### src/rtl/minesweeper_ctrl_fsm_if.sv
// Handshake / status bundle between the minesweeper game controller and
// its datapath.
//   master : the controller. It samples the datapath/user request lines
//            (place, place_done, data_in/data, alu_done/alu_reveals/gameover,
//            display_done) and drives state, the one-cycle strobes
//            (start, load, decode, alu, display) and game status
//            (flag_mode, win, lose, move_count, safe_left, timeout_err).
//   slave  : the datapath / user side, with the directions reversed.
// Handshake rule: a wait state consumes its request only on a clock edge
// where every qualifying input is high together (e.g. display_done &
// data_in). Requests seen in any other state are ignored and not remembered.
interface minesweeper_ctrl_fsm_if #(
  parameter int DATA_W = 7,
  parameter int CELL_W = 7,
  parameter int MOVE_W = 8
) ();
  logic              place;
  logic              place_done;
  logic              data_in;
  logic [DATA_W-1:0] data;
  logic              alu_done;
  logic [CELL_W-1:0] alu_reveals;
  logic              gameover;
  logic              display_done;

  logic [3:0]        state;
  logic              start;
  logic              load;
  logic              decode;
  logic              alu;
  logic              display;
  logic              flag_mode;
  logic              win;
  logic              lose;
  logic [MOVE_W-1:0] move_count;
  logic [CELL_W-1:0] safe_left;
  logic              timeout_err;

  modport master (
    input  place, place_done, data_in, data, alu_done, alu_reveals,
           gameover, display_done,
    output state, start, load, decode, alu, display, flag_mode, win, lose,
           move_count, safe_left, timeout_err
  );

  modport slave (
    output place, place_done, data_in, data, alu_done, alu_reveals,
           gameover, display_done,
    input  state, start, load, decode, alu, display, flag_mode, win, lose,
           move_count, safe_left, timeout_err
  );
endinterface

### src/rtl/minesweeper_ctrl_fsm.sv
// Minesweeper game controller. Sequences mine placement, command load,
// decode, ALU evaluation and board display, tracks the number of unrevealed
// safe cells (win when it reaches zero on a reveal), the move count
// (saturating) and the reveal/flag mode of the current command.
// Ports:
//   clka    : clock, all logic on posedge
//   restart : synchronous active-high reset, overrides everything
//   bus     : minesweeper_ctrl_fsm_if.master (requests in, strobes/status out)
// Optional build macro WATCHDOG_EN: bounds each handshake wait to TIMEOUT
// cycles; on expiry the FSM returns to IDLE and timeout_err is set (sticky
// until restart or the next game). Without it waits are unbounded and
// timeout_err is tied low.
// All outputs come straight from registers.
module minesweeper_ctrl_fsm #(
  parameter int ROWS    = 8,
  parameter int COLS    = 8,
  parameter int MINES   = 10,
  parameter int DATA_W  = 7,
  parameter int CELL_W  = 7,
  parameter int MOVE_W  = 8,
  parameter int TIMEOUT = 1023
) (
  input logic                   clka,
  input logic                   restart,
  minesweeper_ctrl_fsm_if.master bus
);
  localparam logic [CELL_W-1:0] SAFE_INIT = CELL_W'(ROWS * COLS - MINES);
  localparam logic [MOVE_W-1:0] MOVE_MAX  = '1;

  typedef enum logic [3:0] {
    S_IDLE         = 4'd0,
    S_PLACE        = 4'd1,
    S_PLACE_WAIT   = 4'd2,
    S_LOAD         = 4'd3,
    S_DECODE       = 4'd4,
    S_ALU          = 4'd5,
    S_ALU_WAIT     = 4'd6,
    S_DISPLAY      = 4'd7,
    S_DISPLAY_WAIT = 4'd8,
    S_GAMEOVER     = 4'd9,
    S_WIN          = 4'd10
  } state_e;

  state_e            state_q, state_d;
  logic [4:0]        strobe_q, strobe_d;  // {start, load, decode, alu, display}
  logic              flag_q, flag_d;
  logic              win_q, win_d;
  logic              lose_q, lose_d;
  logic [MOVE_W-1:0] move_q, move_d;
  logic [CELL_W-1:0] safe_q, safe_d;
  logic [CELL_W-1:0] safe_sub;
  logic              wd_expired;

  always_comb begin
    state_d  = state_q;
    flag_d   = flag_q;
    win_d    = win_q;
    lose_d   = lose_q;
    move_d   = move_q;
    safe_d   = safe_q;
    // Remaining safe cells after this reveal, floored at zero.
    safe_sub = (bus.alu_reveals >= safe_q) ? '0 : safe_q - bus.alu_reveals;

    case (state_q)
      S_IDLE: begin
        if (bus.place) begin
          state_d = S_PLACE;
          move_d  = '0;
          safe_d  = SAFE_INIT;
          win_d   = 1'b0;
          lose_d  = 1'b0;
        end
      end
      S_PLACE: state_d = S_PLACE_WAIT;
      S_PLACE_WAIT, S_DISPLAY_WAIT: begin
        if ((state_q == S_PLACE_WAIT ? bus.place_done : bus.display_done) && bus.data_in) begin
          state_d = S_LOAD;
          flag_d  = bus.data[DATA_W-1];
          if (move_q != MOVE_MAX) move_d = move_q + 1'b1;
        end else if (wd_expired) begin
          state_d = S_IDLE;
        end
      end
      S_LOAD:   state_d = S_DECODE;
      S_DECODE: state_d = S_ALU;
      S_ALU:    state_d = S_ALU_WAIT;
      S_ALU_WAIT: begin
        if (bus.alu_done) begin
          if (!flag_q) safe_d = safe_sub;
          // A mine hit outranks a simultaneous clearing reveal.
          if (bus.gameover) begin
            state_d = S_GAMEOVER;
            lose_d  = 1'b1;
          end else if (!flag_q && (safe_sub == '0)) begin
            state_d = S_WIN;
            win_d   = 1'b1;
          end else begin
            state_d = S_DISPLAY;
          end
        end else if (wd_expired) begin
          state_d = S_IDLE;
        end
      end
      S_DISPLAY: state_d = S_DISPLAY_WAIT;
      S_GAMEOVER, S_WIN: state_d = S_IDLE;
      default: state_d = S_IDLE;
    endcase

    // Strobes follow the next state so each is high exactly while the
    // state register holds its owning state.
    strobe_d = {state_d == S_PLACE, state_d == S_LOAD, state_d == S_DECODE,
                state_d == S_ALU, state_d == S_DISPLAY};
  end

  always_ff @(posedge clka) begin
    if (restart) begin
      state_q  <= S_IDLE;
      strobe_q <= '0;
      flag_q   <= 1'b0;
      win_q    <= 1'b0;
      lose_q   <= 1'b0;
      move_q   <= '0;
      safe_q   <= SAFE_INIT;
    end else begin
      state_q  <= state_d;
      strobe_q <= strobe_d;
      flag_q   <= flag_d;
      win_q    <= win_d;
      lose_q   <= lose_d;
      move_q   <= move_d;
      safe_q   <= safe_d;
    end
  end

`ifdef WATCHDOG_EN
  localparam int WD_W = $clog2(TIMEOUT + 1);
  logic [WD_W-1:0] wd_q;
  logic            in_wait;
  logic            terr_q;

  assign in_wait = (state_q == S_PLACE_WAIT) || (state_q == S_ALU_WAIT) ||
                   (state_q == S_DISPLAY_WAIT);
  // Wait states are only entered from non-wait states, so holding the
  // counter at zero outside them clears it on every entry.
  assign wd_expired = in_wait && (wd_q >= WD_W'(TIMEOUT - 1));

  always_ff @(posedge clka) begin
    if (restart || !in_wait) wd_q <= '0;
    else                     wd_q <= wd_q + WD_W'(1);
  end

  always_ff @(posedge clka) begin
    if (restart)                                 terr_q <= 1'b0;
    else if (state_d == S_PLACE)                 terr_q <= 1'b0;
    else if (wd_expired && (state_d == S_IDLE))  terr_q <= 1'b1;
  end

  assign bus.timeout_err = terr_q;
`else
  logic wd_unused;
  assign wd_unused       = ^TIMEOUT;
  assign wd_expired      = 1'b0;
  assign bus.timeout_err = 1'b0;
`endif

  assign bus.state      = state_q;
  assign bus.start      = strobe_q[4];
  assign bus.load       = strobe_q[3];
  assign bus.decode     = strobe_q[2];
  assign bus.alu        = strobe_q[1];
  assign bus.display    = strobe_q[0];
  assign bus.flag_mode  = flag_q;
  assign bus.win        = win_q;
  assign bus.lose       = lose_q;
  assign bus.move_count = move_q;
  assign bus.safe_left  = safe_q;
endmodule
### src/flat_wrapper.sv
// flat-port wrapper written by rule: the top's interface ports become plain ports
module minesweeper_ctrl_fsm_flat 
#(
  parameter int ROWS    = 8,
  parameter int COLS    = 8,
  parameter int MINES   = 10,
  parameter int DATA_W  = 7,
  parameter int CELL_W  = 7,
  parameter int MOVE_W  = 8,
  parameter int TIMEOUT = 1023
)
  (clka, restart, bus_place, bus_place_done, bus_data_in, bus_data, bus_alu_done, bus_alu_reveals, bus_gameover, bus_display_done, bus_state, bus_start, bus_load, bus_decode, bus_alu, bus_display, bus_flag_mode, bus_win, bus_lose, bus_move_count, bus_safe_left, bus_timeout_err);
  minesweeper_ctrl_fsm_if #(.DATA_W(DATA_W), .CELL_W(CELL_W), .MOVE_W(MOVE_W)) bus_i ();
  input logic clka;
  input logic restart;
  input wire logic [$bits(bus_i.place)-1:0] bus_place;
  input wire logic [$bits(bus_i.place_done)-1:0] bus_place_done;
  input wire logic [$bits(bus_i.data_in)-1:0] bus_data_in;
  input wire logic [$bits(bus_i.data)-1:0] bus_data;
  input wire logic [$bits(bus_i.alu_done)-1:0] bus_alu_done;
  input wire logic [$bits(bus_i.alu_reveals)-1:0] bus_alu_reveals;
  input wire logic [$bits(bus_i.gameover)-1:0] bus_gameover;
  input wire logic [$bits(bus_i.display_done)-1:0] bus_display_done;
  output wire logic [$bits(bus_i.state)-1:0] bus_state;
  output wire logic [$bits(bus_i.start)-1:0] bus_start;
  output wire logic [$bits(bus_i.load)-1:0] bus_load;
  output wire logic [$bits(bus_i.decode)-1:0] bus_decode;
  output wire logic [$bits(bus_i.alu)-1:0] bus_alu;
  output wire logic [$bits(bus_i.display)-1:0] bus_display;
  output wire logic [$bits(bus_i.flag_mode)-1:0] bus_flag_mode;
  output wire logic [$bits(bus_i.win)-1:0] bus_win;
  output wire logic [$bits(bus_i.lose)-1:0] bus_lose;
  output wire logic [$bits(bus_i.move_count)-1:0] bus_move_count;
  output wire logic [$bits(bus_i.safe_left)-1:0] bus_safe_left;
  output wire logic [$bits(bus_i.timeout_err)-1:0] bus_timeout_err;
  assign bus_i.place = bus_place;
  assign bus_i.place_done = bus_place_done;
  assign bus_i.data_in = bus_data_in;
  assign bus_i.data = bus_data;
  assign bus_i.alu_done = bus_alu_done;
  assign bus_i.alu_reveals = bus_alu_reveals;
  assign bus_i.gameover = bus_gameover;
  assign bus_i.display_done = bus_display_done;
  assign bus_state = bus_i.state;
  assign bus_start = bus_i.start;
  assign bus_load = bus_i.load;
  assign bus_decode = bus_i.decode;
  assign bus_alu = bus_i.alu;
  assign bus_display = bus_i.display;
  assign bus_flag_mode = bus_i.flag_mode;
  assign bus_win = bus_i.win;
  assign bus_lose = bus_i.lose;
  assign bus_move_count = bus_i.move_count;
  assign bus_safe_left = bus_i.safe_left;
  assign bus_timeout_err = bus_i.timeout_err;
  minesweeper_ctrl_fsm #(.ROWS(ROWS), .COLS(COLS), .MINES(MINES), .DATA_W(DATA_W), .CELL_W(CELL_W), .MOVE_W(MOVE_W), .TIMEOUT(TIMEOUT)) u_core (.clka(clka), .restart(restart), .bus(bus_i));
endmodule
### config.mk
export PLATFORM = asap7
export DESIGN_NAME = minesweeper_ctrl_fsm_flat
export DESIGN_NICKNAME = d
export VERILOG_FILES = /design/src/rtl/minesweeper_ctrl_fsm_if.sv /design/src/rtl/minesweeper_ctrl_fsm.sv /design/src/flat_wrapper.sv
export SDC_FILE = /design/constraint.sdc
export NUM_CORES = 1
export LEC_CHECK = 0
export ABC_AREA = 1
export BUFFER_PORTS_ARGS = -buffer_cell BUFx2_ASAP7_75t_R
export CORE_MARGIN = 3
export CORE_UTILIZATION = 35
export CORNER = TC
export CTS_CLUSTER_SIZE = 28
export DETAILED_ROUTE_END_ITERATION = 12
export PLACE_DENSITY_LB_ADDON = 0.05
export SLEW_MARGIN = 15
export SYNTH_ARGS = -nofsm -noshare
export SYNTH_HDL_FRONTEND = slang
export SYNTH_SLANG_ARGS = --single-unit
### constraint.sdc
# times in ps, capacitances in fF
create_clock -name clka -period 465 [get_ports clka]
set_input_delay 69.75 -clock clka [delete_from_list [all_inputs] [get_ports clka]]
set_output_delay 69.75 -clock clka [all_outputs]
set_load 2 [all_outputs]
# Yosys cells after proc, flatten, opt, wreduce, memory -nomap -nowiden
# Cells that the tools add are included.
[totals]
output_inout_bits = 28
regBits = 27
[classes]
n_reduce_logical = 13
eq_ne = 22
muxes = 24
n_addsub = 2
n_lt_le_gt_ge = 1
[op_table]
columns = ["op", "count"]
rows = [
  ["one-hot mux 4 bit (8 select lines)", 1],
  ["equality test 4 x 3 -> 1 bit, second input constant", 7],
  ["two-way mux 7 bit", 4],
  ["two-way mux 8 bit", 3],
  ["two-way mux 4 bit", 5],
  ["one-hot mux 8 bit (2 select lines)", 1],
  ["one-hot mux 7 bit (2 select lines)", 1],
  ["equality test 4 x 2 -> 1 bit, second input constant", 3],
  ["AND reduction 4 bit", 3],
  ["inequality test 2 bit, second input constant", 5],
  ["adder 8 x 1 -> 8 bit, second input constant", 1],
  ["equality test 4 x 1 -> 1 bit, second input constant", 2],
  ["inequality test 8 bit, second input constant", 1],
  ["greater-or-equal comparator 7 bit", 1],
  ["zero test 7 bit", 1],
  ["two-way mux 1 bit", 7],
  ["subtractor 7 bit", 1],
  ["inequality test 2 x 1 -> 1 bit, second input constant", 3],
  ["AND reduction 5 bit", 1],
  ["equality test 4 bit, second input constant", 1],
  ["zero test 4 bit", 1],
  ["one-hot mux 1 bit (2 select lines)", 2],
  ["nonzero test 2 bit", 2],
  ["logical AND 1 bit", 2],
  ["other kinds (3)", 3],
]

# Longest topological paths before layout
# Gate-level depths: netlist of the first run.
[depth]
depth_word = 9
mapped_depth = 11

# Worst setup path before layout of the first run
# Ideal clock, no wire load.
[synth_timing]
kind = "register -> register"
from = "register u_core.state_q[3], in the netlist u_core.bus.state[3]"
to = "register u_core.move_q[1], in the netlist u_core.bus.move_count[1]"
slack_ps = 189.1
synth_period_minus_slack_ps = 275.9
n_path_buf = 2
t_required_ps = 443.5
path_stages_with_launch = 11
t_arrival_ps = 254.4
path_cell_list = "DFFHQNx1 -> NAND2x1 -> INVx1 -> NAND2x1 -> AND2x4 -> BUFx12f -> OAI21x1 -> BUFx6f -> NAND2x2 -> NAND2x1 -> AOI21x1"
[synth_between]
elab_chain_cells = 5
word_cells_on_any_way = 12
[synth_rtl]
columns = ["element", "line_no", "rtl"]
rows = [
  ["start: declaration", "minesweeper_ctrl_fsm.sv:44", "state_e state_q, state_d;"],
  ["start signal: assignment", "minesweeper_ctrl_fsm.sv:125", "state_q <= state_d;"],
  ["equality test 4 x 2 -> 1 bit", "minesweeper_ctrl_fsm.sv:64, minesweeper_ctrl_fsm.sv:76", ""],
  ["two-way mux 1 bit", "minesweeper_ctrl_fsm.sv:76", "if ((state_q == S_PLACE_WAIT ? bus.place_done : bus.display_done) && bus.data_in) begin"],
  ["logical AND 1 bit", "minesweeper_ctrl_fsm.sv:76", ""],
  ["inequality test 2 x 1 -> 1 bit (no source line)", "--", ""],
  ["AND reduction 4 bit (no source line)", "--", ""],
  ["end signal: assignment", "minesweeper_ctrl_fsm.sv:130", "move_q <= move_d;"],
  ["end: declaration", "minesweeper_ctrl_fsm.sv:49", "logic [MOVE_W-1:0] move_q, move_d;"],
]
# Parallel ways exist; a longest one is shown, timed or not.
# A chain may end at the register's enable or synchronous reset.

# Final worst setup path of the first run
[layout_timing]
from = "register u_core.state_q[1], in the netlist u_core.bus.state[1]"
to = "register u_core.move_q[1], in the netlist u_core.bus.move_count[1]"
# Same word-level chain as after synthesis.

==> results of run 1 <==
## per-stage QoR
stage	area, sq um	setup WS, ps
6_report	34.9	124
5_1_grt	34.9	107
4_1_cts	34.9	122
3_5_place_dp	34.5	133
3_3_place_gp	34.5	132
2_1_floorplan	30.6	189
## per-layer routing
layer  vias up  global-route usage [%]  routed length (um)
M1         870                       -                   -
M2        1033                    7.39                 277
M7           -                       0                   0
M6           0                       0                   0
M3          64                    5.51                 246
M4          21                    2.14                  69
M5           0                   0.944                  31
## path summary, 6_finish.rpt
check / from / endpoint / slack, ps / depth (start not counted)
max reg2reg: u_core.bus.state[1] / u_core.bus.move_count[1] / 124 / 7
min reg2reg: u_core.bus.lose / u_core.bus.lose / 54 / 1
min: bus_data[6] / u_core.bus.flag_mode / 29 / 2
max: u_core.bus.state[1] / u_core.bus.move_count[1] / 124 / 7
## state kept, by name, indices dropped and copies added (netlist names)
| register | flops |
|---|---|
| u_core.strobe_q | 5 |
| u_core.bus.state | 4 |
| u_core.bus.safe_left | 7 |
| u_core.bus.lose | 1 |
| u_core.bus.move_count | 8 |
| u_core.bus.flag_mode | 1 |
| u_core.bus.win | 1 |
## area by class of cell
type	count	area share, %
multi-input combinational	174	55.6
sequential	27	22.5
timing repair buffer	42	8.76
inverter	47	6.30
tap	66	5.51
clock buffer	4	1.21
tie	1	0.125
## synth_stat cells (all sizes together), types with 2 or more instances
cell type / count / share of area [%]
AND3: 4 / 1.1
OA21: 8 / 2.7
AOI21: 31 / 12
AO21: 6 / 1.7
OR3: 6 / 1.7
NAND2: 39 / 12
DFFHQN: 27 / 26
OAI21: 14 / 5.3
NOR2: 27 / 7.9
XOR2: 13 / 6.8
BUF: 9 / 3.5
NAND3: 8 / 4.6
NOR3: 2 / 1.0
XNOR2: 5 / 2.6
AND2: 8 / 2.5
INV: 47 / 7.2
## power groups by stage
stage / clock network, mW / logic, mW / registers [mW]
3_3_place_gp: 0 / 0.0514 / 0.0783
2_1_floorplan: 0 / 0.0472 / 0.0761
3_5_place_dp: 0 / 0.0513 / 0.0782
4_1_cts: 0.0386 / 0.0514 / 0.0750
5_1_grt: 0.0402 / 0.0535 / 0.0752
6_report: 0.0375 / 0.0506 / 0.0749
## kinds of logic after synthesis
family | synth area share [%]
compound gates | 21.9
simple gates | 31.4
buf+inv | 10.7
flops | 25.7
fa+ha+maj | 0.667
xor+xnor | 9.44
other cells | 0.143
==> impl_metrics.yaml, run 1 <==
synthesis:
  syn_area_sq_um: 30.6
  synth_seq_area_share_pct: 25.7
  syn_avg_cell_area_sq_um: 0.119
  syn-instance-count: 258
  synthArstFlopShare_pct: 0
  synth_nets: 281
  yosysWarnings: 1
  synth_flop_cell: "DFFHQNx1"
  ys_seq_elements: 27
  synthDistinctLibCells: 29
drt:
  drc: 0
  avgRoutedWirePerCell_um: 1.73
  wl_um: 624
  ant_nets: 0
  vias_per_cell: 5.51
  via_count: 1988
  firstDrtPassIters: 2
  drt_iter0_markers: 27
power_and_ir_drop:
  seqPwrFrac_pct: 46.0
  swShare_pct: 34.1
  p_per_area_nw_per_um2: 4670
  irDropWorstVdd_uv: 1390
  clkPwrFrac_pct: 23.0
  combPwrFrac_pct: 31.0
  power.leakage_nw: 29.6
  power_uw: 163
  intPower_uw: 107
  switching_power_uw: 55.6
placed_design:
  hpwlAfterDp_um: 536
  post-place-cells: 357
  port_buffers: 42
  gp_congestion: 0.509
global_route:
  grt_pass1_wl_um: 974
  grt_usage_pct: 3.25
  grt_max_degree: 18
  grt_pass1_vias: 1943
  grt_overflow: 0
clock_network:
  cts_sinks: 27
  hold_buffers: 0
  cts_buffer_depth: 2
  cts.clk_slew.worst_paths_ps: 52
  cts_buffers: 3
  htreeDepth: 1
  cts_tree: "done"
  cts_root_buf: "BUFx2"
  clock_latency_ps: 55
  post-cts-setup-buffers: 0
  cts_resized: 0
die:
  dieHeight_um: 15.3
  start_util_pct: 37.0
  num_rows: 33
  die_area_sq_um: 236
  coreArea_sq_um: 82.8
  die_x_um: 15.3
  ios: 50
final_layout:
  syn2layout_area_growth_pct: 14.2
  layout_commonest_cell: "BUFx2"
  final_core_util_pct: 42.2
  nets: 319
  instances_no_fill: 361
  drive_gt1_share_pct: 32.2
  multi_input_area_sq_um: 19.4
  fillers: 450
  mostFrequentLayoutCells: "BUFx2, INVx1, NAND2x1, AOI21x1, DFFHQNx1"
  regArea_sq_um: 7.87
  diodes: 0
sta:
  whs_ps: 28.7
  period_share_pct: 73.4
  drv_slew: 0
  fmax_mhz: 2930
  max_slew_margin_pct: 60.6
  rsz0062_at_grt: "false"
  setup_viol: 0
  min_period_ps: 341
  setup_tns_ps: 0
  worstMarginPinSlew_ps: 126
  fin_skew_ps: 8.14
  hold_violations: 0
critical_path:
  path_class: "register to register"
  worstPathMaxFanout: 10
  crit_chain: "NOR2x1 > NAND2x1 > AND2x4 > OAI21x1 > NAND2x2 > NAND2x1 > AOI21x1"
  max_stage_delay_ps: 94
  critPathLaunchType: "register"
  crit_slowest_cell: "DFFHQNx1"
  crit_required_ps: 501
  crit_arrival_ps: 377
  end_kind: "register"
  crit_family: "simple AND/OR/NAND/NOR gates"
  cp_num_buf_inv: 0
  cp_common_cell: "NAND2x1"
run:
  max_cap_violations: 0
status:
  status: "complete, no violations"
worst_hold_path:
  hp-class: "primary input to register"
No activity file was read; power rests on OpenSTA's default activity.
==> run 2: changes to the inputs <==
Settings changed: ABC_AREA 1 to 0.
Clock period 465 ps to 300 ps, I/O delays scaled along.
==> run 2 against run 1 <==
  * Setup slack got worse by 120 ps
  * Critical path depth is 1 higher
  * Critical path type unchanged
  * Sequential share of layout area increased by 0.79 points
  * Worst hold slack worse by 20 ps
==> impl_metrics.yaml, run 2 <==
status:
  status: "complete, no violations"
drt:
  ant_nets: 0
  firstDrtPassIters: 3
  vias_per_cell: 6.08
  via_count: 2104
  wl_um: 661
  drc: 0
  avgRoutedWirePerCell_um: 1.91
  drt_iter0_markers: 69
clock_network:
  cts_buffer_depth: 2
  cts_root_buf: "BUFx2"
  cts_sinks: 27
  htreeDepth: 1
  post-cts-setup-buffers: 0
  cts_buffers: 3
  clock_latency_ps: 53
  hold_buffers: 0
  cts.clk_slew.worst_paths_ps: 48
  cts_resized: 0
  cts_tree: "done"
synthesis:
  synth_nets: 242
  synthTopCellsByCount: "INVx1, DFFHQNx1, OA21x2"
  synth_flop_cell: "DFFHQNx1"
  synth_top_area_share_pct: 29.2
  ys_top_cells_by_area: "DFFHQNx1, OA21x2, INVx1"
  syn_avg_cell_area_sq_um: 0.123
  yosysWarnings: 1
  synth_seq_area_share_pct: 29.2
  synthArstFlopShare_pct: 0
  ys_seq_elements: 27
  synthDistinctLibCells: 41
  syn_area_sq_um: 27.0
  yosys.area.top_type: "DFFHQNx1"
  syn-instance-count: 219
  synth_most_common_cell: "INVx1"
worst_hold_path:
  hp-class: "primary input to register"
placed_design:
  hpwlAfterDp_um: 538
  gp_congestion: 0.558
  port_buffers: 42
critical_path:
  cp_common_cell: "BUFx6f"
  timing.rr.start: "u_core.bus.state[3]"
  crit_arrival_ps: 350
  rr_worst_depth: 8
  crit_chain: "BUFx6f > AND2x2 > AO31x2 > AND4x2 > OA21x2 > BUFx6f > NAND2x2 > AO33x2"
  cp-endpoint: "u_core.bus.move_count[2]"
  max_stage_delay_ps: 78
  reg2reg_to: "u_core.bus.move_count[2]"
  worstPathMaxFanout: 5
  end_kind: "register"
  crit_required_ps: 357
  crit_slowest_cell: "DFFHQNx1"
  rrSetupSlack_ps: 8
  critPathLaunchType: "register"
  path_class: "register to register"
  crit_path_start: "u_core.bus.state[3]"
global_route:
  grt_use_m4_pct: 1.92
  grt_usage_pct: 3.66
  grt_overflow: 0
  busiest_layer: "M2"
  grt_pass1_wl_um: 1020
  grt_max_degree: 15
  grtUsagem3_pct: 6.75
  m2_usage_pct: 7.69
  grt_pass1_vias: 2032
final_layout:
  fillers: 431
  largest_register_ffs: 8
  mostFrequentLayoutCells: "BUFx2, INVx1, DFFHQNx1, BUFx3, OA21x2"
  diodes: 0
  final_core_util_pct: 46.1
  layout_commonest_cell: "BUFx2"
  syn2layout_area_growth_pct: 25.0
  nets: 308
  drive_gt1_share_pct: 49.3
power_and_ir_drop:
  power_uw: 246
  combPwrFrac_pct: 35.2
  intPower_uw: 167
  clkPwrFrac_pct: 19.3
  p_per_area_nw_per_um2: 7290
  switching_power_uw: 79.3
  swShare_pct: 32.2
  irDropWorstVdd_uv: 1660
  seqPwrFrac_pct: 45.5
  power.leakage_nw: 32.8
die:
  num_rows: 31
  start_util_pct: 36.9
  dieHeight_um: 14.8
  coreArea_sq_um: 73.2
  die_area_sq_um: 219
  die_x_um: 14.8
  ios: 50
sta:
  worstMarginPinSlew_ps: 73.6
  drv_slew: 0
  fmax_mhz: 3420
  max_slew_margin_pct: 77.0
  setup_tns_ps: 0
  setup_viol: 0
  period_share_pct: 97.5
  fin_skew_ps: 4.91
  hold_violations: 0
  min_period_ps: 292
  rsz0062_at_grt: "false"
run:
  max_cap_violations: 0
run 2: cell count changes after synthesis, moves of 7 or more:
cell / change
XOR2x2: -8
AOI21x1: -26
NOR2x1: -19
OAI21x1: -9
INVx1: -7
OA21x2: +7
NAND2x1: -26
run 2: worst min path at each step:
stage                                 start                       end  slack [ps]  depth (start not counted)
finish                              restart  u_core.bus.move_count[6]           9                          2
global route                        restart  u_core.bus.move_count[6]           8                          2
floorplan           u_core.bus.safe_left[6]   u_core.bus.safe_left[6]          59                          1
CTS                                 restart  u_core.bus.move_count[6]           9                          2
detailed placement  u_core.bus.safe_left[3]   u_core.bus.safe_left[3]          60                          1
global placement    u_core.bus.safe_left[3]   u_core.bus.safe_left[3]          58                          1
run 2: power groups by stage:
| stage | clock [mW] | combinational, mW | sequential, mW |
|---|---|---|---|
| finish | 0.0475 | 0.0865 | 0.112 |
| detailed placement | 0 | 0.0855 | 0.117 |
| CTS | 0.0486 | 0.0859 | 0.112 |
| floorplan | 0 | 0.0636 | 0.117 |
| global placement | 0 | 0.0861 | 0.117 |
| global route | 0.0521 | 0.0908 | 0.112 |
run 2: kinds of logic after synthesis:
group | count (synthesis) | synth area share (%)
buf+inv | 46 | 10.3
compound gates | 59 | 26.1
xor+xnor | 13 | 7.78
simple gates | 72 | 25.7
other cells | 1 | 0.162
fa+ha+maj | 1 | 0.756
flops | 27 | 29.2
run 2: metrics by stage:
stage / hold WS (ps) / instance area (sq um) / worst slack, ps / std cells
after detailed placement: 59.5 / 33.3 / 3.05 / 340
final: 8.96 / 33.8 / 7.60 / 346
after CTS: 9.43 / 33.6 / 1.65 / 344
after floorplan: 59.4 / 27.0 / 0.943 / 219
after global routing: 7.60 / 33.8 / 1.08 / 346
after global placement: 58.4 / 33.3 / 3.89 / 340
run 2: cell type report:
| cell class | instances | area (sq um) | area share, % |
|---|---|---|---|
| clock buffers | 4 | 0.292 | 0.864 |
| inverters | 35 | 1.56 | 4.62 |
| multi-input cells | 146 | 16.4 | 48.6 |
| flip-flops and latches | 27 | 7.87 | 23.3 |
| well taps | 62 | 1.81 | 5.36 |
| tie cells | 1 | 0.0437 | 0.130 |
| repair buffers | 71 | 5.77 | 17.1 |
run 2: worst max-delay path, delay by kind of cell, from the launching register on:
family / cells / cell delay (ps)
compound gates: 3 / 98
flops: 1 / 78
buf+inv: 2 / 49
simple gates: 3 / 70
run 2: metal layers:
metal,vias to the layer above,wire length [um]
M1,881,-
M2,1116,262
M3,78,296
M4,29,61
M5,0,41
M6,0,0
M7,-,0
==> run 3: changes to the inputs <==
Settings changed: PLACE_DENSITY_LB_ADDON 0.05 to default, TNS_END_PERCENT from default to 30.
==> run 3 against run 2 <==
  * Wire length shrank 2.9%
  * Critical path depth down 1
  * First-iteration DRC count fell by 25%
  * Largest cell class unchanged
  * Highest routed layer unchanged
==> impl_metrics.yaml, run 3 (synthesis results as in run 2) <==
status:
  status: "complete, no violations"
critical_path:
  reg2reg_to: "u_core.bus.move_count[2]"
  worstPathMaxFanout: 6
  timing.rr.start: "u_core.bus.state[3]"
  rrSetupSlack_ps: 9
  crit_path_start: "u_core.bus.state[3]"
  path_class: "register to register"
  critPathLaunchType: "register"
  crit_arrival_ps: 348
  rr_worst_depth: 7
  end_kind: "register"
  crit_required_ps: 357
worst_hold_path:
  hp-class: "primary input to register"
  min_from: "restart"
  min_to: "u_core.bus.move_count[6]"
  whs_path_depth: 2
final_layout:
  regArea_sq_um: 7.90
  fillers: 407
  mostFrequentLayoutCells: "BUFx2, INVx1, DFFHQNx1, BUFx3, OA21x2"
  syn2layout_area_growth_pct: 24.2
  instances_no_fill: 341
  diodes: 0
  multi_input_area_sq_um: 16.5
  nets: 303
  drive_gt1_share_pct: 49.5
  largest_register_ffs: 8
  layout_commonest_cell: "BUFx2"
drt:
  avgRoutedWirePerCell_um: 1.88
  wl_m4_um: 78
  via_count: 2080
  drt_iter0_markers: 52
  vias_per_cell: 6.10
  wl_m3_um: 294
  ant_nets: 0
  drc: 0
  m2Wirelength_um: 241
  wl_um: 642
  firstDrtPassIters: 3
power_and_ir_drop:
  irDropWorstVdd_uv: 2560
  p_per_area_nw_per_um2: 7550
  power.leakage_nw: 32.3
sta:
  drv_slew: 0
  rsz0062_at_grt: "true"
  worstMarginPinSlew_ps: 85.9
  max_slew_margin_pct: 73.2
  min_period_ps: 291
  setup_ws_ps: 8.96
  fmax_mhz: 3440
  hold_violations: 0
  period_share_pct: 97.0
  fin_skew_ps: 5.49
  setup_viol: 0
clock_network:
  cts_buffer_depth: 2
  hold_buffers: 0
  cts_buffers: 3
  cts_sinks: 27
  cts_tree: "done"
  clock_latency_ps: 54
  htreeDepth: 1
  cts.clk_slew.worst_paths_ps: 50
  cts_root_buf: "BUFx2"
placed_design:
  gp_congestion: 0.505
  hpwlAfterDp_um: 525
  port_buffers: 42
  post-place-cells: 332
  pre_cts_ws_ps: -4.88
die:
  die_x_um: 14.8
  ios: 50
  coreArea_sq_um: 73.2
  die_area_sq_um: 219
  num_rows: 31
  start_util_pct: 36.9
  dieHeight_um: 14.8
global_route:
  grt_usage_pct: 3.51
  grt_pass1_vias: 1987
  grt_max_degree: 16
  grt_pass1_wl_um: 978
  grt_overflow: 0
run:
  max_cap_violations: 0
==> run 3: changes by cell type in the layout (fill, tap and decap cells not counted) <==
cell | previous run | this run
BUFx6f | 3 | 2
BUFx3 | 26 | 22
DFFHQNx2 | 0 | 2
BUFx2 | 46 | 45
NAND3x2 | 0 | 1
BUFx10 | 0 | 1
DFFHQNx1 | 27 | 25
NAND3x1 | 2 | 1
==> run 3: how the worst max path moves through the flow <==
stage / endpoint / cells past startpoint / slack, ps
floorplan: u_core.bus.move_count[2] / 8 / 0.9
global route: u_core.bus.safe_left[6] / 8 / -1
CTS: u_core.bus.move_count[2] / 7 / 0.9
finish: u_core.bus.move_count[2] / 7 / 9
detailed placement: u_core.bus.move_count[2] / 7 / -5
global placement: u_core.bus.move_count[2] / 7 / -3
==> run 3: stage by stage <==
| stage | hold WS (ps) | total power [mW] | utilization [%] | setup TNS, ps | area [sq um] |
|---|---|---|---|---|---|
| global placement | 62.5 | 0.195 | 44.4 | -3.36 | 32.5 |
| floorplan | 59.4 | 0.181 | - | 0 | 27.0 |
| CTS | 7.04 | 0.250 | 45.0 | 0 | 33.0 |
| detailed placement | 62.8 | 0.195 | 44.4 | -4.88 | 32.5 |
| global route | 7.15 | 0.262 | 45.8 | -1.50 | 33.5 |
| finish | 7.11 | 0.253 | 45.8 | 0 | 33.5 |
==> run 3: routing by layer <==
metal	vias to the layer above	track usage [%]	part of all wire [%]
M2	1087	7.02	38
M3	93	6.69	46
M4	29	2.30	12
M1	871	-	-
M7	-	0	0
M5	0	1.10	4.4
M6	0	0	0
==> run 3: repair_timing <==
action	4_1_cts	5_1_grt
endpoints found under the setup margin	2	5
resized for setup	1	2
pin swaps	0	1
cloned	0	1
setup buffers	0	4
==> run 3: cell type report <==
type | count | share of cell area (%)
multi-input cells | 146 | 49.3
flip-flops and latches | 27 | 23.6
repair buffers | 66 | 15.7
well taps | 62 | 5.39
inverters | 35 | 4.65
clock buffers | 4 | 1.26
tie cells | 1 | 0.130
==> run 3: power breakdown <==
part / switching [mW] / leakage, nW / internal (mW) / total, mW
Combinational: 0.0420 / 25.8 / 0.0398 / 0.0818
Clock: 0.0345 / 0.512 / 0.0244 / 0.0589
Sequential: 0.00240 / 6.01 / 0.110 / 0.112
Total: 0.0788 / 32.3 / 0.174 / 0.253
==> run 3: critical path: stages, from the launching register on <==
cell and delay, ps:
DFFHQNx2 81, XOR2x1 34, AND3x4 31, AND4x2 40, OA21x2 33, BUFx3 26
NAND2x2 8, AO33x2 41
